File: config.mk
export PLATFORM = ihp-sg13g2
export DESIGN_NAME = serial_tx_arbiter
export DESIGN_NICKNAME = d
export VERILOG_FILES = /design/src/rtl/serial_tx_arbiter_pkg.sv /design/src/rtl/serial_tx_arbiter_rr_arbiter.sv /design/src/rtl/serial_tx_arbiter.sv
export SDC_FILE = /design/constraint.sdc
export NUM_CORES = 1
export LEC_CHECK = 0
export BUFFER_PORTS_ARGS = -buffer_cell sg13g2_buf_4
export CORE_ASPECT_RATIO = 1.2
export CORE_MARGIN = 22
export CORE_UTILIZATION = 47
export DETAILED_ROUTE_END_ITERATION = 10
export PLACE_DENSITY = 0.8
export SYNTH_ARGS = -nofsm -noshare
export SYNTH_HDL_FRONTEND = slang
export SYNTH_HIERARCHICAL = 1
export SYNTH_SLANG_ARGS = --single-unit
File: constraint.sdc
create_clock -name cpuclk -period 2 [get_ports cpuclk]
set_input_delay 0.1 -clock cpuclk [delete_from_list [all_inputs] [get_ports cpuclk]]
set_output_delay 0.1 -clock cpuclk [all_outputs]
set_load 0.005 [all_outputs]
File: src/rtl/serial_tx_arbiter_pkg.sv
// Shared types and constants for the serial TX arbiter.
// Latency: n/a (declarations only).
// Backpressure: n/a.
package serial_tx_arbiter_pkg;

    typedef enum logic [2:0] {
        ST_ARB       = 3'd0,
        ST_POLL      = 3'd1,
        ST_POLL_WAIT = 3'd2,
        ST_WRITE     = 3'd3,
        ST_RELEASE   = 3'd4
    } state_t;

    localparam logic [3:0] UART_STATUS_ADDR = 4'd8;
    localparam logic [3:0] UART_DATA_ADDR   = 4'd9;
    localparam int         STAT_TX_BUSY     = 1;

    // Largest of the three phase lengths, used to size the shared phase counter.
    function automatic int max3(input int a, input int b, input int c);
        int m;
        m = (a > b) ? a : b;
        return (m > c) ? m : c;
    endfunction

endpackage

File: src/rtl/serial_tx_arbiter_rr_arbiter.sv
// Round-robin pick: first requester at or above ptr (mod NREQ) that is both requesting and unmasked.
// Latency: purely combinational.
// Backpressure: none; vld low means nothing eligible this cycle.
module rr_arbiter
    import serial_tx_arbiter_pkg::*;
#(
    parameter int  NREQ = 4,
    localparam int IW   = $clog2(NREQ)
) (
    input  logic [NREQ-1:0] req,
    input  logic [IW-1:0]   ptr,
    input  logic [NREQ-1:0] mask,
    output logic [NREQ-1:0] gnt,
    output logic [IW-1:0]   idx,
    output logic            vld
);

    logic [IW-1:0] pos;

    // Scan upward from the pointer, wrapping at NREQ, and keep the first hit.
    always_comb begin
        gnt = '0;
        idx = '0;
        vld = 1'b0;
        pos = '0;
        for (int k = 0; k < NREQ; k++) begin
            pos = IW'((int'(ptr) + k) % NREQ);
            if (!vld && req[pos] && mask[pos]) begin
                vld      = 1'b1;
                gnt[pos] = 1'b1;
                idx      = pos;
            end
        end
    end

endmodule

File: src/rtl/serial_tx_arbiter.sv
// Shares the serial port transmitter between NREQ byte sources: poll TX busy, then write the granted byte.
// Latency: with TX idle, grant edge -> POLL cycle 1, write cycles 2..1+WR_HOLD, back in ARB after REL_GAP more.
// Backpressure: a requester holds valid/data until its one-cycle req_ready pulse; busy TX stalls in POLL/POLL_WAIT.
module serial_tx_arbiter
    import serial_tx_arbiter_pkg::*;
#(
    parameter int  NREQ     = 4,
    parameter int  WR_HOLD  = 2,
    parameter int  REL_GAP  = 2,
    parameter int  POLL_GAP = 8,
    localparam int IW       = $clog2(NREQ)
) (
    input  logic              cpuclk,
    input  logic              rst,
    input  logic [NREQ-1:0]   req_valid,
    input  logic [8*NREQ-1:0] req_data,
    input  logic [NREQ-1:0]   req_lock,
    output logic [NREQ-1:0]   req_ready,
    output logic [IW-1:0]     grant_id,
    output logic              busy,
    output logic              uart_ncs,
    output logic              uart_nrd,
    output logic              uart_nwr,
    output logic [3:0]        uart_addr,
    output logic [7:0]        uart_wdata,
    input  logic [7:0]        uart_rdata
);

    localparam int CNT_MAX = max3(WR_HOLD, REL_GAP, POLL_GAP);
    localparam int CW      = $clog2(CNT_MAX + 1);

    state_t          state;
    state_t          state_nxt;
    logic [CW-1:0]   cnt;
    logic            cnt_done;

    logic [IW-1:0]   rr_ptr;
    logic [IW-1:0]   arb_ptr;
    logic [IW-1:0]   arb_idx;
    logic [NREQ-1:0] arb_mask;
    logic [NREQ-1:0] arb_gnt;
    logic            arb_vld;
    logic [NREQ-1:0] lock_sel;
    logic            lock_hold;
    logic            lock_active;
    logic            grant_fire;
    logic [7:0]      byte_q;
    logic [7:0]      req_bytes [NREQ];

    logic            ncs_n;
    logic            nrd_n;
    logic            nwr_n;
    logic [3:0]      addr_n;
    logic [7:0]      wdata_n;
    logic [NREQ-1:0] ready_n;
    logic            busy_n;

    // Only the TX-busy status bit matters; the rest of the status byte is ignored.
    logic            unused_rdata;
    assign unused_rdata = ^{uart_rdata[7:STAT_TX_BUSY+1], uart_rdata[STAT_TX_BUSY-1:0]};

    for (genvar g = 0; g < NREQ; g++) begin : g_bytes
        assign req_bytes[g] = req_data[8*g +: 8];
    end

    // While a lock is held and still asserted, only the locked requester is eligible.
    always_comb begin
        lock_sel           = '0;
        lock_sel[grant_id] = 1'b1;
        lock_active        = lock_hold & req_lock[grant_id];
        arb_mask           = lock_active ? lock_sel : '1;
        arb_ptr            = lock_active ? grant_id : rr_ptr;
    end

    rr_arbiter #(
        .NREQ (NREQ)
    ) u_rr_arbiter (
        .req  (req_valid),
        .ptr  (arb_ptr),
        .mask (arb_mask),
        .gnt  (arb_gnt),
        .idx  (arb_idx),
        .vld  (arb_vld)
    );

    assign grant_fire = (state == ST_ARB) && arb_vld;

    // Phase counter reaches the last cycle of the current timed state.
    always_comb begin
        case (state)
            ST_POLL_WAIT: cnt_done = (cnt == CW'(POLL_GAP - 1));
            ST_WRITE:     cnt_done = (cnt == CW'(WR_HOLD - 1));
            ST_RELEASE:   cnt_done = (cnt == CW'(REL_GAP - 1));
            default:      cnt_done = 1'b0;
        endcase
    end

    // State register; the phase counter restarts on every state change.
    always_ff @(posedge cpuclk or posedge rst) begin
        if (rst) begin
            state <= ST_ARB;
            cnt   <= '0;
        end else begin
            state <= state_nxt;
            cnt   <= (state_nxt != state) ? '0 : cnt + CW'(1);
        end
    end

    // Next-state decode: grant, one status poll, optional wait, write, release.
    always_comb begin
        state_nxt = state;
        case (state)
            ST_ARB:       if (arb_vld) state_nxt = ST_POLL;
            ST_POLL:      state_nxt = uart_rdata[STAT_TX_BUSY] ? ST_POLL_WAIT : ST_WRITE;
            ST_POLL_WAIT: if (cnt_done) state_nxt = ST_POLL;
            ST_WRITE:     if (cnt_done) state_nxt = ST_RELEASE;
            ST_RELEASE:   if (cnt_done) state_nxt = ST_ARB;
            default:      state_nxt = ST_ARB;
        endcase
    end

    // Grant bookkeeping: latch the byte, remember the winner, advance the pointer unless locked.
    always_ff @(posedge cpuclk or posedge rst) begin
        if (rst) begin
            rr_ptr    <= '0;
            grant_id  <= '0;
            byte_q    <= '0;
            lock_hold <= 1'b0;
        end else begin
            if (grant_fire) begin
                byte_q   <= req_bytes[arb_idx];
                grant_id <= arb_idx;
                if (!lock_active) begin
                    rr_ptr <= (arb_idx == IW'(NREQ - 1)) ? '0 : arb_idx + IW'(1);
                end
            end
            if (state == ST_RELEASE && cnt_done) begin
                lock_hold <= req_lock[grant_id];
            end else if (state == ST_ARB && lock_hold && !req_lock[grant_id]) begin
                lock_hold <= 1'b0;
            end
        end
    end

    // Output decode from the upcoming state so every pin comes straight off a flop.
    always_comb begin
        ncs_n   = 1'b1;
        nrd_n   = 1'b1;
        nwr_n   = 1'b1;
        addr_n  = UART_STATUS_ADDR;
        wdata_n = uart_wdata;
        ready_n = grant_fire ? arb_gnt : '0;
        busy_n  = (state_nxt != ST_ARB);
        case (state_nxt)
            ST_POLL: begin
                ncs_n = 1'b0;
                nrd_n = 1'b0;
            end
            ST_WRITE: begin
                ncs_n   = 1'b0;
                nwr_n   = 1'b0;
                addr_n  = UART_DATA_ADDR;
                wdata_n = byte_q;
            end
            default: ;
        endcase
    end

    // Output registers; reset releases every strobe at once.
    always_ff @(posedge cpuclk or posedge rst) begin
        if (rst) begin
            uart_ncs   <= 1'b1;
            uart_nrd   <= 1'b1;
            uart_nwr   <= 1'b1;
            uart_addr  <= UART_STATUS_ADDR;
            uart_wdata <= '0;
            req_ready  <= '0;
            busy       <= 1'b0;
        end else begin
            uart_ncs   <= ncs_n;
            uart_nrd   <= nrd_n;
            uart_nwr   <= nwr_n;
            uart_addr  <= addr_n;
            uart_wdata <= wdata_n;
            req_ready  <= ready_n;
            busy       <= busy_n;
        end
    end

endmodule

=== Word-level counts from Yosys, hierarchy flattened ===
Index checks and enable logic that the tools add are counted.
W data, S select, Z words.

* Bits in registers: 40
* Input port bits: 50
* Output and inout bits: 22
* Logic and storage cells: 132

* Add/subtract/negate cells: 5
* $lt $le $gt $ge: 11
* Eq/ne operators: 10
* Mux-type cells: 61
* Bitwise operators: 6
* Reductions and logical operators: 26

{| class="wikitable"
|+ Operators with widths
! cell !! number
|-
| $mux W4 || 7
|-
| $mux W1 || 25
|-
| $bmux W1 S2 || 9
|-
| $bmux W8 S2 || 1
|-
| $logic_and A1 B1 Y1 || 16
|-
| $mux W8 || 2
|-
| $lt A2 B3 Y1 const B || 5
|-
| $pmux W3 S5 || 1
|-
| $mux W2 || 6
|-
| $mux W3 || 4
|-
| $or A4 B4 Y4 || 3
|-
| $demux W1 S2 || 5
|-
| $ge A2 B1 Y1 const B || 5
|-
| $eq A3 B2 Y1 const B || 3
|-
| $eq A3 B1 Y1 const B || 2
|-
| $add A2 B1 Y2 const B || 2
|-
| $add A2 B2 Y2 const B || 2
|-
| $add A4 B1 Y4 const B || 1
|-
| $eq A4 B1 Y1 const B || 1
|-
| $eq A4 B3 Y1 const B || 1
|-
| $logic_not A1 Y1 || 4
|-
| $reduce_or A2 Y1 || 2
|-
| $eq A3 B3 Y1 const B || 1
|-
| $ge A3 B3 Y1 const B || 1
|-
| 10 further kinds || 10
|}

=== Logic depth before layout (Yosys ltp) ===
Gate-level depths: netlist (run 1).

* Depth after elaboration: 26
* Mapped depth: 11
* Gate-level depth less buffers: 9

=== Hierarchy ===
The synthesis (run 1) kept the hierarchy.

{| class="wikitable"
|+ Modules (own cells, without submodules)
! module !! times used !! cells each !! area each (µm²) !! seq. area each (µm²)
|-
| serial_tx_arbiter || 1 || 151 || 3269.4 || 1812.6
|-
| rr_arbiter || 1 || 37 || 337.3 || 0.0
|}

=== Worst setup path before layout (run 1) ===
No wires, ideal clock.

* Kind: register to register
* Start point: reg grant_id[0]
* End point: reg byte_q[1]
* Library setup time: 122 ps
* Arrival: 1798 ps
* Data required time: 1878 ps
* Slack: 80 ps
* Cell stages (with the launch flop): 10
* Path buffers: 1
* Clock period less this slack: 1920 ps
* Cell sequence: dfrbpq_1 -> mux4_1 -> nand2_2 -> o21ai_1 -> nand3b_1 -> a21oi_1 -> a221oi_1 -> buf_2 -> mux4_1 -> mux2_1

{| class="wikitable"
|+ RTL lines
! what !! RTL line !! text
|-
| from (decl) || serial_tx_arbiter.sv:19 || <nowiki>output logic [IW-1:0] grant_id,</nowiki>
|-
| from (signal assigned) || serial_tx_arbiter.sv:132 || <nowiki>grant_id <= arb_idx;</nowiki>
|-
| $bmux W1 S2 * || serial_tx_arbiter.sv:70 || <nowiki>lock_active = lock_hold & req_lock[grant_id];</nowiki>
|-
| $mux W1 (implied by the code) * || serial_tx_arbiter.sv:70 ||
|-
| $and A1 B1 Y1 * || serial_tx_arbiter.sv:70 ||
|-
| $mux W2 * || serial_tx_arbiter.sv:72 || <nowiki>arb_ptr = lock_active ? grant_id : rr_ptr;</nowiki>
|-
| via arb_ptr[1] || serial_tx_arbiter.sv:38 || <nowiki>logic [IW-1:0] arb_ptr;</nowiki>
|-
| branches (longest 15 deep; another with $add A2 B1 Y2) || -- ||
|-
| $mux W2 * || serial_tx_arbiter_rr_arbiter.sv:28 || <nowiki>if (!vld && req[pos] && mask[pos]) begin</nowiki>
|-
| via arb_idx[0] || serial_tx_arbiter.sv:39 || <nowiki>logic [IW-1:0] arb_idx;</nowiki>
|-
| $not A2 Y3 (implied by the code) * || serial_tx_arbiter.sv:131 || <nowiki>byte_q <= req_bytes[arb_idx];</nowiki>
|-
| $bmux W8 S2 * || serial_tx_arbiter.sv:131 ||
|-
| $mux W8 (implied by the code) * (2 in series) || serial_tx_arbiter.sv:131 ||
|-
| to (signal assigned) || serial_tx_arbiter.sv:131 ||
|-
| to (decl) || serial_tx_arbiter.sv:47 || <nowiki>logic [7:0] byte_q;</nowiki>
|}

Mark *: on every way through the listed nets, which the timed path passes. The select of a mux whose other input is x is not followed.
A chain may end at the register's enable or synchronous reset.

=== Final worst setup path (run 1) ===
* Start point: reg grant_id[0]
* End point: reg byte_q[5]

Same word-level chain as after synthesis.

==> results of run 1 <==
[metal layers]
layer   vias up  global-route usage  share of wire
Metal1      867                   -              -
Metal2      710               0.176           0.63
Metal3       45              0.0714           0.34
Metal4        0             0.00164          0.031
Metal5        -                   0              0
[cell usage in the layout (no fill, tap or decap), drive strengths merged, types with 4 or more instances in the layout]
cell and count:
and2 9, nor3 4, nand2 17, inv 20, nor2 9, nand3 8
mux4 9, a21oi 12, dfrbpq 37, o21ai 15, buf 87, a22oi 9
mux2 18
[power by group through the flow]
stage                     registers (uW)  clock network [uW]  logic, uW
final                               1600                 326       1340
after global routing                1620                 362       1450
after CTS                           1600                 335       1340
after detailed placement            1610                   0       1340
after global placement              1600                   0       1300
after floorplan                     1580                   0        934
[worst reg2reg max path, stage by stage, from the launching register on]
cell and delay (ps):
dfrbpq_1 190, mux4_1 260, nand2_2 110, o21ai_1 230, buf_1 160, nand3_1 110, a21oi_1 110, a221oi_1 60
buf_2 110, buf_8 100, mux4_1 220, mux2_1 100
[timing repair]
action	in CTS	in global routing
endpoints found under the hold margin	0	0
endpoints found under the setup margin	0	8
setup buffers	0	2
[synthesized netlist by cell type (3+ instances only)]
| library cell | count |
|---|---|
| inv_1 | 17 |
| buf_1 | 4 |
| nand3_1 | 8 |
| o21ai_1 | 15 |
| mux2_1 | 17 |
| nor2_1 | 7 |
| and2_1 | 9 |
| a21oi_1 | 12 |
| dfrbpq_1 | 37 |
| mux4_1 | 9 |
| nand2_2 | 3 |
| nor3_1 | 3 |
| a22oi_1 | 9 |
| nand2_1 | 14 |
[cell families (layout without fill, tap and decap cells)]
logic type	count (synthesis)	count (layout)
other	2	3
DFF	37	37
AOI/OAI and AO/OA	37	37
buffers and inverters	25	107
xor gates and xnor gates	3	3
muxes	27	27
and+or+nand+nor	57	57
[path summary, 6_finish.rpt]
check	start	to	slack, ps	cells past startpoint
setup / recovery	grant_id[0]$_DFFE_PP0P_	byte_q[5]$_DFFE_PP0P_	120	11
hold reg to reg	byte_q[1]$_DFFE_PP0P_	uart_wdata[1]$_DFFE_PP0P_	320	1
min in group asynchronous	rst	uart_wdata[3]$_DFFE_PP0P_	210	2
hold / removal	req_valid[2]	req_ready[2]$_DFF_PP0_	140	4
setup reg to reg	grant_id[0]$_DFFE_PP0P_	byte_q[5]$_DFFE_PP0P_	120	11
max in group asynchronous	rst	state[1]$_DFF_PP0_	1290	4
[layout make-up]
type / instances / area share
Clock buffer: 9 / 0.0278
Sequential cell: 37 / 0.385
Tie cell: 3 / 0.00463
Multi-Input combinational cell: 124 / 0.337
Inverter: 17 / 0.0197
Clock inverter: 3 / 0.00347
Timing Repair Buffer: 78 / 0.222
[sequential cells by signal, indices dropped and copies added, names as in the netlist]
| signal | count |
|---|---|
| uart_addr | 1 |
| state | 3 |
| uart_ncs | 1 |
| byte_q | 8 |
| lock_hold | 1 |
| rr_ptr | 2 |
| grant_id | 2 |
| uart_wdata | 8 |
| busy | 1 |
| uart_nrd | 1 |
| cnt | 4 |
| req_ready | 4 |
| uart_nwr | 1 |
[metrics by stage]
step           utilization  setup TNS [ps]  area (sq um)
3_3_place_gp         0.603               0          4540
5_1_grt              0.625           -1.58          4710
2_1_floorplan            -               0          3610
6_report             0.625               0          4710
4_1_cts              0.623               0          4690
3_5_place_dp         0.603               0          4540
==> run summary, run 1 <==
min Tclk post-route: 1880 ps
Area growth syn-to-layout: 30.5%
ranking of synthesized cells by area: dfrbpq_1 50%, mux4_1 9.5%, mux2_1 8.6%
dominant synthesized flop cell: dfrbpq_1
Fillers: 381
Metal4 wire len: 222 um
Buffers & Inverters on Critical Path: 3
min-delay worst type: primary input to register
Switch Pwr: 842 uW
Leak: 0.212 uW
crit-path cells: mux4_1, nand2_2, o21ai_1, buf_1, nand3_1, a21oi_1, a221oi_1, buf_2, buf_8, mux4_1, mux2_1
Worst-Skew Late Latency: 220 ps
critical path fanouts, max: 8
Gate Count Post-Synth: 188
grt ovf: 0
Clock Path Buffers: 2
H-tree Lvls: 3
DP HPWL: 6210 um
Logic pwr share: 0.410
Mapped Area: 0.00361 sq mm
Worst-path clk slew: 40 ps
Max Cap Viol: 0
pins over their fanout limit: 0
net count reported at finish: 320
Post-Place Cells: 257
boundary pin count: 72
top cell type's share of synthesized area: 0.503
vias per cell: 5.99
Finished Layout Cells: 271
Final Max Tran Viols: 0
Unique masters post-synth: 32
post-synthesis mux area share: 0.186
Sink Count: 37
fin worst setup slack: 121 ps
DRT iter0 DRCs: 137
CORE AREA: 0.00753 sq mm
hold violation count in the final report: 0
Hold Buf Count CTS: 0
antenna-violating nets left: 0
Max stage delay cell, worst path: mux4_1
drt wl/cell: 26.9 um
cell-internal power: 2420 uW
Total GRT Usage: 0.0585
period utilisation layout: 0.939
Sequential Power Share: 0.490
clock skew: 2.43 ps
Mapped Avg Cell Area: 19.2 sq um
Die W: 124 um
routed via count: 1622
sw frac: 0.258
kind of critical path: register to register
die area: 0.0174 sq mm
Die Y-Extent: 140 um
DRC Markers: 0
Register Area: 0.00181 sq mm
Most Frequent Cell on Critical Path: mux4_1
vias in the first global route: 1558
root buffer cell: buf_4
crit-path max cell delay: 260 ps
clock share of power: 0.100
largest family of logic cells by synthesized area: multiplexers
multi-input logic area: 0.00159 sq mm
YS warnings: 4
WHS: 145 ps
initial core utilization: 0.479
RD Place Congestion: 0.525
length of routed wiring on Metal2: 4600 um
Pre-Repair DR Iteration Count: 4
post-synthesis xor/xnor area fraction: 0.0121
Design Power: 3260 uW
outcome: completed
CP Launch Type: register
worst IR drop on VDD: 0.00547 V
Rows: 25
Worst Tran Pin Value: 326 ps
Yosys reg bits: 37
layout cell share with drive strength beyond 1: 0.303
CP delay by family, top: multiplexers
wirelength, routed: 7280 um
Fmax: 532 MHz
Port Buf Inserts: 61
PwrDens: 692 mW/mm^2
largest net degree at the start of global routing: 9
# Taps: 0
CTS tree: built
Synth area leader: dfrbpq_1
CTS Buf Count: 9
Critical Path RT: 2100 ps
sequential fraction of the synthesis area: 0.503
Place WS: 45.6 ps
setup violators final: 0
wire length on Metal3: 2450 um
Worst Path Arrival: 1980 ps
first-pass GRT wire length: 10900 um
simple-gate share of the synthesized area: 0.143
initial antenna violation count: 0
Slew headroom: 0.870
post_cts resized: 0
compound-cell area share of the yosys netlist: 0.0990
CP endpoint kind: register
n_diodes: 0
Note: power is estimated with default switching activity, not from simulation.
==> inputs of run 2 (changes only) <==
--- a/config.mk
+++ b/config.mk
@@ -7,10 +7,10 @@
 export LEC_CHECK = 0
 export BUFFER_PORTS_ARGS = -buffer_cell sg13g2_buf_4
 export CORE_ASPECT_RATIO = 1.2
-export CORE_MARGIN = 22
-export CORE_UTILIZATION = 47
+export CORE_UTILIZATION = 48
+export CTS_BUF_LIST = sg13g2_buf_8
 export DETAILED_ROUTE_END_ITERATION = 10
-export PLACE_DENSITY = 0.8
+export PLACE_DENSITY = 0.82
 export SYNTH_ARGS = -nofsm -noshare
 export SYNTH_HDL_FRONTEND = slang
 export SYNTH_HIERARCHICAL = 1
==> run 2 against run 1 <==
Global-route usage grew 1.0 points. Non-clock buffer count grew 5. Sequential share of layout area shrank 0.79 points. Sequential cell count is the same. Register-to-register slack is essentially flat. Critical path depth shrank 2. Routed wire length shrank 1.3%.
==> run summary, run 2 (synthesized netlist as in run 1, its figures left out) <==
CP Launch Type: register
min Tclk post-route: 1880 ps (+1.30 ps)
initial antenna violation count: 0 (unchanged)
Worst-Skew Late Latency: 170 ps (-50 ps)
kind of critical path: register to register
Buffers & Inverters on Critical Path: 1 (-2)
min-delay worst type: primary input to register
Die W: 114 um (-7.9%)
reg-to-reg startpoint: grant_id[0]$_DFFE_PP0P_
vias in the first global route: 1600 (+2.7%)
most frequent cells in the layout: 62 x buf_4, 37 x dfrbpq_1, 20 x inv_1
length of routed wiring on Metal2: 4230 um (-8.0%)
Port Buf Inserts: 61 (unchanged)
root buffer cell: buf_8
Slew headroom: 0.865 (-0.00470)
Critical Path RT: 2050 ps (-50 ps)
Worst-path clk slew: 30 ps (about the same)
Rows: 24 (-4.0%)
Die Y-Extent: 130 um (-7.1%)
largest net degree at the start of global routing: 9 (unchanged)
CTS Buf Count: 9 (unchanged)
Leak: 0.186 uW (-12%)
die area: 0.0148 sq mm (-15%)
Metal4 wire len: 260 um (+17%)
RD Place Congestion: 0.527 (+0.38%)
routed via count: 1639 (+1.0%)
DP HPWL: 5860 um (-5.6%)
Pre-Repair DR Iteration Count: 4 (unchanged)
Post-Place Cells: 257 (unchanged)
Area growth syn-to-layout: 33.2%
CORE AREA: 0.00714 sq mm (-5.2%)
Most Frequent Cell on Critical Path: mux4_1
Max Cap Viol: 0 (unchanged)
WHS Endpoint: req_ready[3]$_DFF_PP0_
CP delay by family, top: multiplexers
largest registers: byte_q x8, uart_wdata x8
setup violators final: 0 (unchanged)
pins over their fanout limit: 0 (unchanged)
Worst R2R End: byte_q[3]$_DFFE_PP0P_
outcome: completed
CTS tree: built
period utilisation layout: 0.940 (about the same)
wirelength, routed: 7190 um (-1.3%)
crit-path max cell delay: 290 ps (+30 ps)
crit-path cells: mux4_1, and2_1, o21ai_1, nand2_2, nand2b_1, a221oi_1, buf_4, mux4_1, mux2_1
Final Max Tran Viols: 0 (unchanged)
Total GRT Usage: 0.0687 (+0.0102)
Finished Layout Cells: 276 (+1.8%)
hold violation count in the final report: 0 (unchanged)
n_diodes: 0 (unchanged)
antenna-violating nets left: 0 (unchanged)
worst IR drop on VDD: 0.00535 V (-2.2%)
vias per cell: 5.94 (-0.78%)
net count reported at finish: 325 (+1.6%)
Hold Buf Count CTS: 0 (unchanged)
Fmax: 532 MHz (about the same)
Clock Path Buffers: 2 (unchanged)
DRC Markers: 0 (unchanged)
hold path cells: 4 (unchanged)
worst reg-to-reg setup slack: 120 ps (about the same)
wire length on Metal3: 2690 um (+9.8%)
critical hold path startpoint: req_valid[3]
Worst Path Arrival: 1930 ps (-50 ps)
r2r worst-path depth: 9 (-2)
Sink Count: 37 (unchanged)
Area after DPL: 0.00451 sq mm (-0.64%)
DRT iter0 DRCs: 196 (+43%)
grt ovf: 0 (unchanged)
PwrDens: 719 mW/mm^2 (+3.8%)
drt wl/cell: 26.0 um (-3.1%)
initial core utilization: 0.505 (+0.0260)
Max stage delay cell, worst path: mux4_1
boundary pin count: 72 (unchanged)
commonest non-fill, non-tap cell in the layout: buf_4
Final Instance Area: 0.00480 sq mm (+2.1%)
Worst Tran Pin Value: 337 ps (+11.8 ps)
critical path fanouts, max: 8 (unchanged)
clock skew: 1.70 ps (-0.726 ps)
first-pass GRT wire length: 11100 um (+1.8%)
layout cell share with drive strength beyond 1: 0.301 (-0.00186)
Finished Core Util: 0.673 (+0.0477)
H-tree Lvls: 3 (unchanged)
# Taps: 0 (unchanged)
CP endpoint kind: register
[run 2: cell count changes in the layout (fill, tap and decap cells not counted)]
cell     delta
nand2_1     -1
nand2_2     +1
buf_4       -8
buf_1       +5
buf_8       +7
buf_2       +1
[run 2: where the power goes]
group,switching (uW),internal [uW],total [uW]
Clock,188,334,522
Combinational,553,776,1330
Sequential,139,1460,1600
Total,880,2570,3450
[run 2: area by class of cell]
class,count,area [sq um]
fill,331,2340
clock inverter,3,16.3
sequential,37,1810
tie,3,21.8
multi-input combinational,124,1590
clock buffer,9,212
inverter,17,92.5
timing repair buffer,83,1060
[run 2: per-stage QoR]
stage / hold slack (ps) / setup slack, ps / setup TNS, ps / total power [uW]
floorplan: 255 / 80.2 / 0 / 2510
global placement: 308 / 76.4 / 0 / 2860
detailed placement: 311 / 37.1 / 0 / 2910
CTS: 192 / 20.2 / 0 / 3440
global route: 205 / -55.8 / -262 / 3650
finish: 201 / 120 / 0 / 3450
[run 2: worst max path at each step]
stage,start,to,cells past startpoint
2_1_floorplan,grant_id[0]$_DFFE_PP0P_,byte_q[1]$_DFFE_PP0P_,9
3_3_place_gp,grant_id[0]$_DFFE_PP0P_,byte_q[3]$_DFFE_PP0P_,9
3_5_place_dp,grant_id[0]$_DFFE_PP0P_,byte_q[3]$_DFFE_PP0P_,9
4_1_cts,grant_id[0]$_DFFE_PP0P_,byte_q[3]$_DFFE_PP0P_,9
5_1_grt,grant_id[0]$_DFFE_PP0P_,byte_q[3]$_DFFE_PP0P_,11
6_report,grant_id[0]$_DFFE_PP0P_,byte_q[3]$_DFFE_PP0P_,9
[run 2: what timing repair did]
item | CTS | global route
endpoints found under the setup margin | 0 | 8
hold endpoints to repair | 0 | 0
gates resized for setup | 0 | 2
setup buffers | 0 | 7
[run 2: per-layer routing]
layer / global-route usage / up-vias / part of all wire
Metal1: - / 874 / -
Metal2: 0.192 / 714 / 0.59
Metal3: 0.0919 / 51 / 0.37
Metal4: 0 / 0 / 0.036
Metal5: 0 / - / 0
[run 2: worst min-delay path, delay by kind of cell]
kind / cells / cell delay, ps
simple gates: 3 / 160
buf+inv: 1 / 70
==> inputs of run 3 (changes only) <==
--- a/config.mk
+++ b/config.mk
@@ -6,7 +6,7 @@
 export NUM_CORES = 1
 export LEC_CHECK = 0
 export BUFFER_PORTS_ARGS = -buffer_cell sg13g2_buf_4
-export CORE_ASPECT_RATIO = 1.2
+export CORE_ASPECT_RATIO = 0.6
 export CORE_UTILIZATION = 48
 export CTS_BUF_LIST = sg13g2_buf_8
 export DETAILED_ROUTE_END_ITERATION = 10
==> run 3 against run 2 <==
Combinational power about the same. Sequential share of layout area decreased by 0.33 points. Register-to-register slack about the same. Clock power about the same. Total power increased by 1.2%. Die area increased by 1.2%. Critical path depth increased by 2. Sequential cell count unchanged.
==> run summary, run 3 (synthesized netlist as in run 1, its figures left out) <==
CTS tree: built
Final Max Tran Viols: 0 (unchanged)
Worst Tran Pin Value: 334 ps (-3.27 ps)
DRC Markers: 0 (unchanged)
Worst-Skew Late Latency: 170 ps (about the same)
root buffer cell: buf_8
Worst Path Arrival: 1930 ps (about the same)
grt ovf: 0 (unchanged)
Total GRT Usage: 0.0657 (-0.00295)
net count reported at finish: 331 (+1.8%)
Fmax: 531 MHz (-0.17%)
Final Instance Area: 0.00485 sq mm (+0.98%)
DP HPWL: 5660 um (-3.4%)
Area growth syn-to-layout: 34.5%
initial core utilization: 0.504 (-0.00102)
Leak: 0.188 uW (+0.62%)
CP startpoint: grant_id[0]$_DFFE_PP0P_
pins over their fanout limit: 0 (unchanged)
critical hold path startpoint: req_valid[0]
antenna-violating nets left: 0 (unchanged)
n_diodes: 0 (unchanged)
min-delay worst type: primary input to register
WHS: 211 ps (+9.86 ps)
Worst-path clk slew: 30 ps (about the same)
CORE AREA: 0.00716 sq mm (+0.20%)
CTS Buf Count: 9 (unchanged)
reg-to-reg startpoint: grant_id[0]$_DFFE_PP0P_
vias per cell: 5.88 (-0.99%)
hold violation count in the final report: 0 (unchanged)
# Taps: 0 (unchanged)
drt wl/cell: 25.6 um (-1.8%)
setup violators final: 0 (unchanged)
routed via count: 1658 (+1.2%)
CP endpoint kind: register
Sink Count: 37 (unchanged)
kind of critical path: register to register
largest net degree at the start of global routing: 9 (unchanged)
CP Launch Type: register
Rows: 17 (-29%)
Fillers: 322 (-2.7%)
RD Place Congestion: 0.568 (+7.7%)
period utilisation layout: 0.942 (+0.00156)
largest registers: byte_q x8, uart_wdata x8
clock skew: 2.99 ps (+1.28 ps)
Area after DPL: 0.00451 sq mm (unchanged)
H-tree Lvls: 3 (unchanged)
Hold Buf Count CTS: 0 (unchanged)
initial antenna violation count: 0 (unchanged)
outcome: completed
commonest non-fill, non-tap cell in the layout: buf_4
Critical Path RT: 2050 ps (about the same)
Port Buf Inserts: 61 (unchanged)
first-pass GRT wire length: 11100 um (+0.20%)
PwrDens: 720 mW/mm^2 (+0.24%)
Clock Path Buffers: 2 (unchanged)
Slew headroom: 0.867 (+0.00131)
Die W: 147 um (+29%)
wirelength, routed: 7210 um (+0.31%)
vias in the first global route: 1759 (+9.9%)
Pre-Repair DR Iteration Count: 4 (unchanged)
worst reg-to-reg setup slack: 120 ps (about the same)
worst IR drop on VDD: 0.00627 V (+17%)
min Tclk post-route: 1880 ps (+3.12 ps)
most frequent cells in the layout: 63 x buf_4, 36 x dfrbpq_1, 24 x buf_1
Max Cap Viol: 0 (unchanged)
layout cell share with drive strength beyond 1: 0.294 (-0.00640)
die area: 0.0150 sq mm (+1.2%)
DRT iter0 DRCs: 118 (-40%)
Die Y-Extent: 102 um (-21%)
critical path fanouts, max: 5 (-3)
boundary pin count: 72 (unchanged)
## run 3: changes by cell type in the layout (fill, tap and decap cells not counted), sizes merged
cell  delta
buf      +6
## run 3: area by class of cell
| cell class | instances | area (sq um) | share of cell area |
|---|---|---|---|
| clock buffer | 9 | 212 | 0.0438 |
| clock inverter | 3 | 16.3 | 0.00337 |
| inverter | 17 | 92.5 | 0.0191 |
| multi-input combinational | 124 | 1590 | 0.327 |
| sequential | 37 | 1810 | 0.374 |
| tie | 3 | 21.8 | 0.00449 |
| timing repair buffer | 89 | 1110 | 0.228 |
## run 3: through the flow
step	utilization	worst slack [ps]	setup TNS, ps	instances	power [uW]
4_1_cts	0.667	21.2	0	273	3470
3_5_place_dp	0.631	-9.76	-9.76	257	2920
2_1_floorplan	-	80.2	0	189	2510
5_1_grt	0.678	-16.2	-16.2	282	3690
3_3_place_gp	0.631	59.0	0	257	2880
6_report	0.678	117	0	282	3500
## run 3: metal layers
metal / global-route usage / wire (um) / vias to the layer above
Metal4: 0 / 96 / 0
Metal5: 0 / 0 / -
Metal2: 0.148 / 3610 / 741
Metal1: - / - / 889
Metal3: 0.118 / 3510 / 28
## run 3: report_power, final
group,switching [uW],total [uW],internal (uW)
combinational,567,1360,794
clock,189,523,334
sequential,147,1610,1470
total,903,3500,2590
## run 3: worst paths after layout
path	end	depth (start not counted)
hold reg to reg	byte_q[7]$_DFFE_PP0P_	1
min in group asynchronous	uart_wdata[6]$_DFFE_PP0P_	2
setup / recovery	byte_q[2]$_DFFE_PP0P_	11
hold / removal	req_ready[0]$_DFF_PP0_	4
setup reg to reg	byte_q[2]$_DFFE_PP0P_	11
max in group asynchronous	req_ready[0]$_DFF_PP0_	4
## run 3: critical path: stages (launching register included)
cell and delay, ps:
dfrbpq_2 210, mux4_1 250, nand2_2 90, nand2_1 60
o21ai_1 130, buf_1 110, nand3_1 50, nand2b_1 70
a221oi_1 230, buf_4 210, mux4_1 250, mux2_1 120
## run 3: repair_timing
action,CTS,global route
pin swaps,1,4
endpoints found under the setup margin,4,12
setup buffers,4,9
resized for setup,0,4
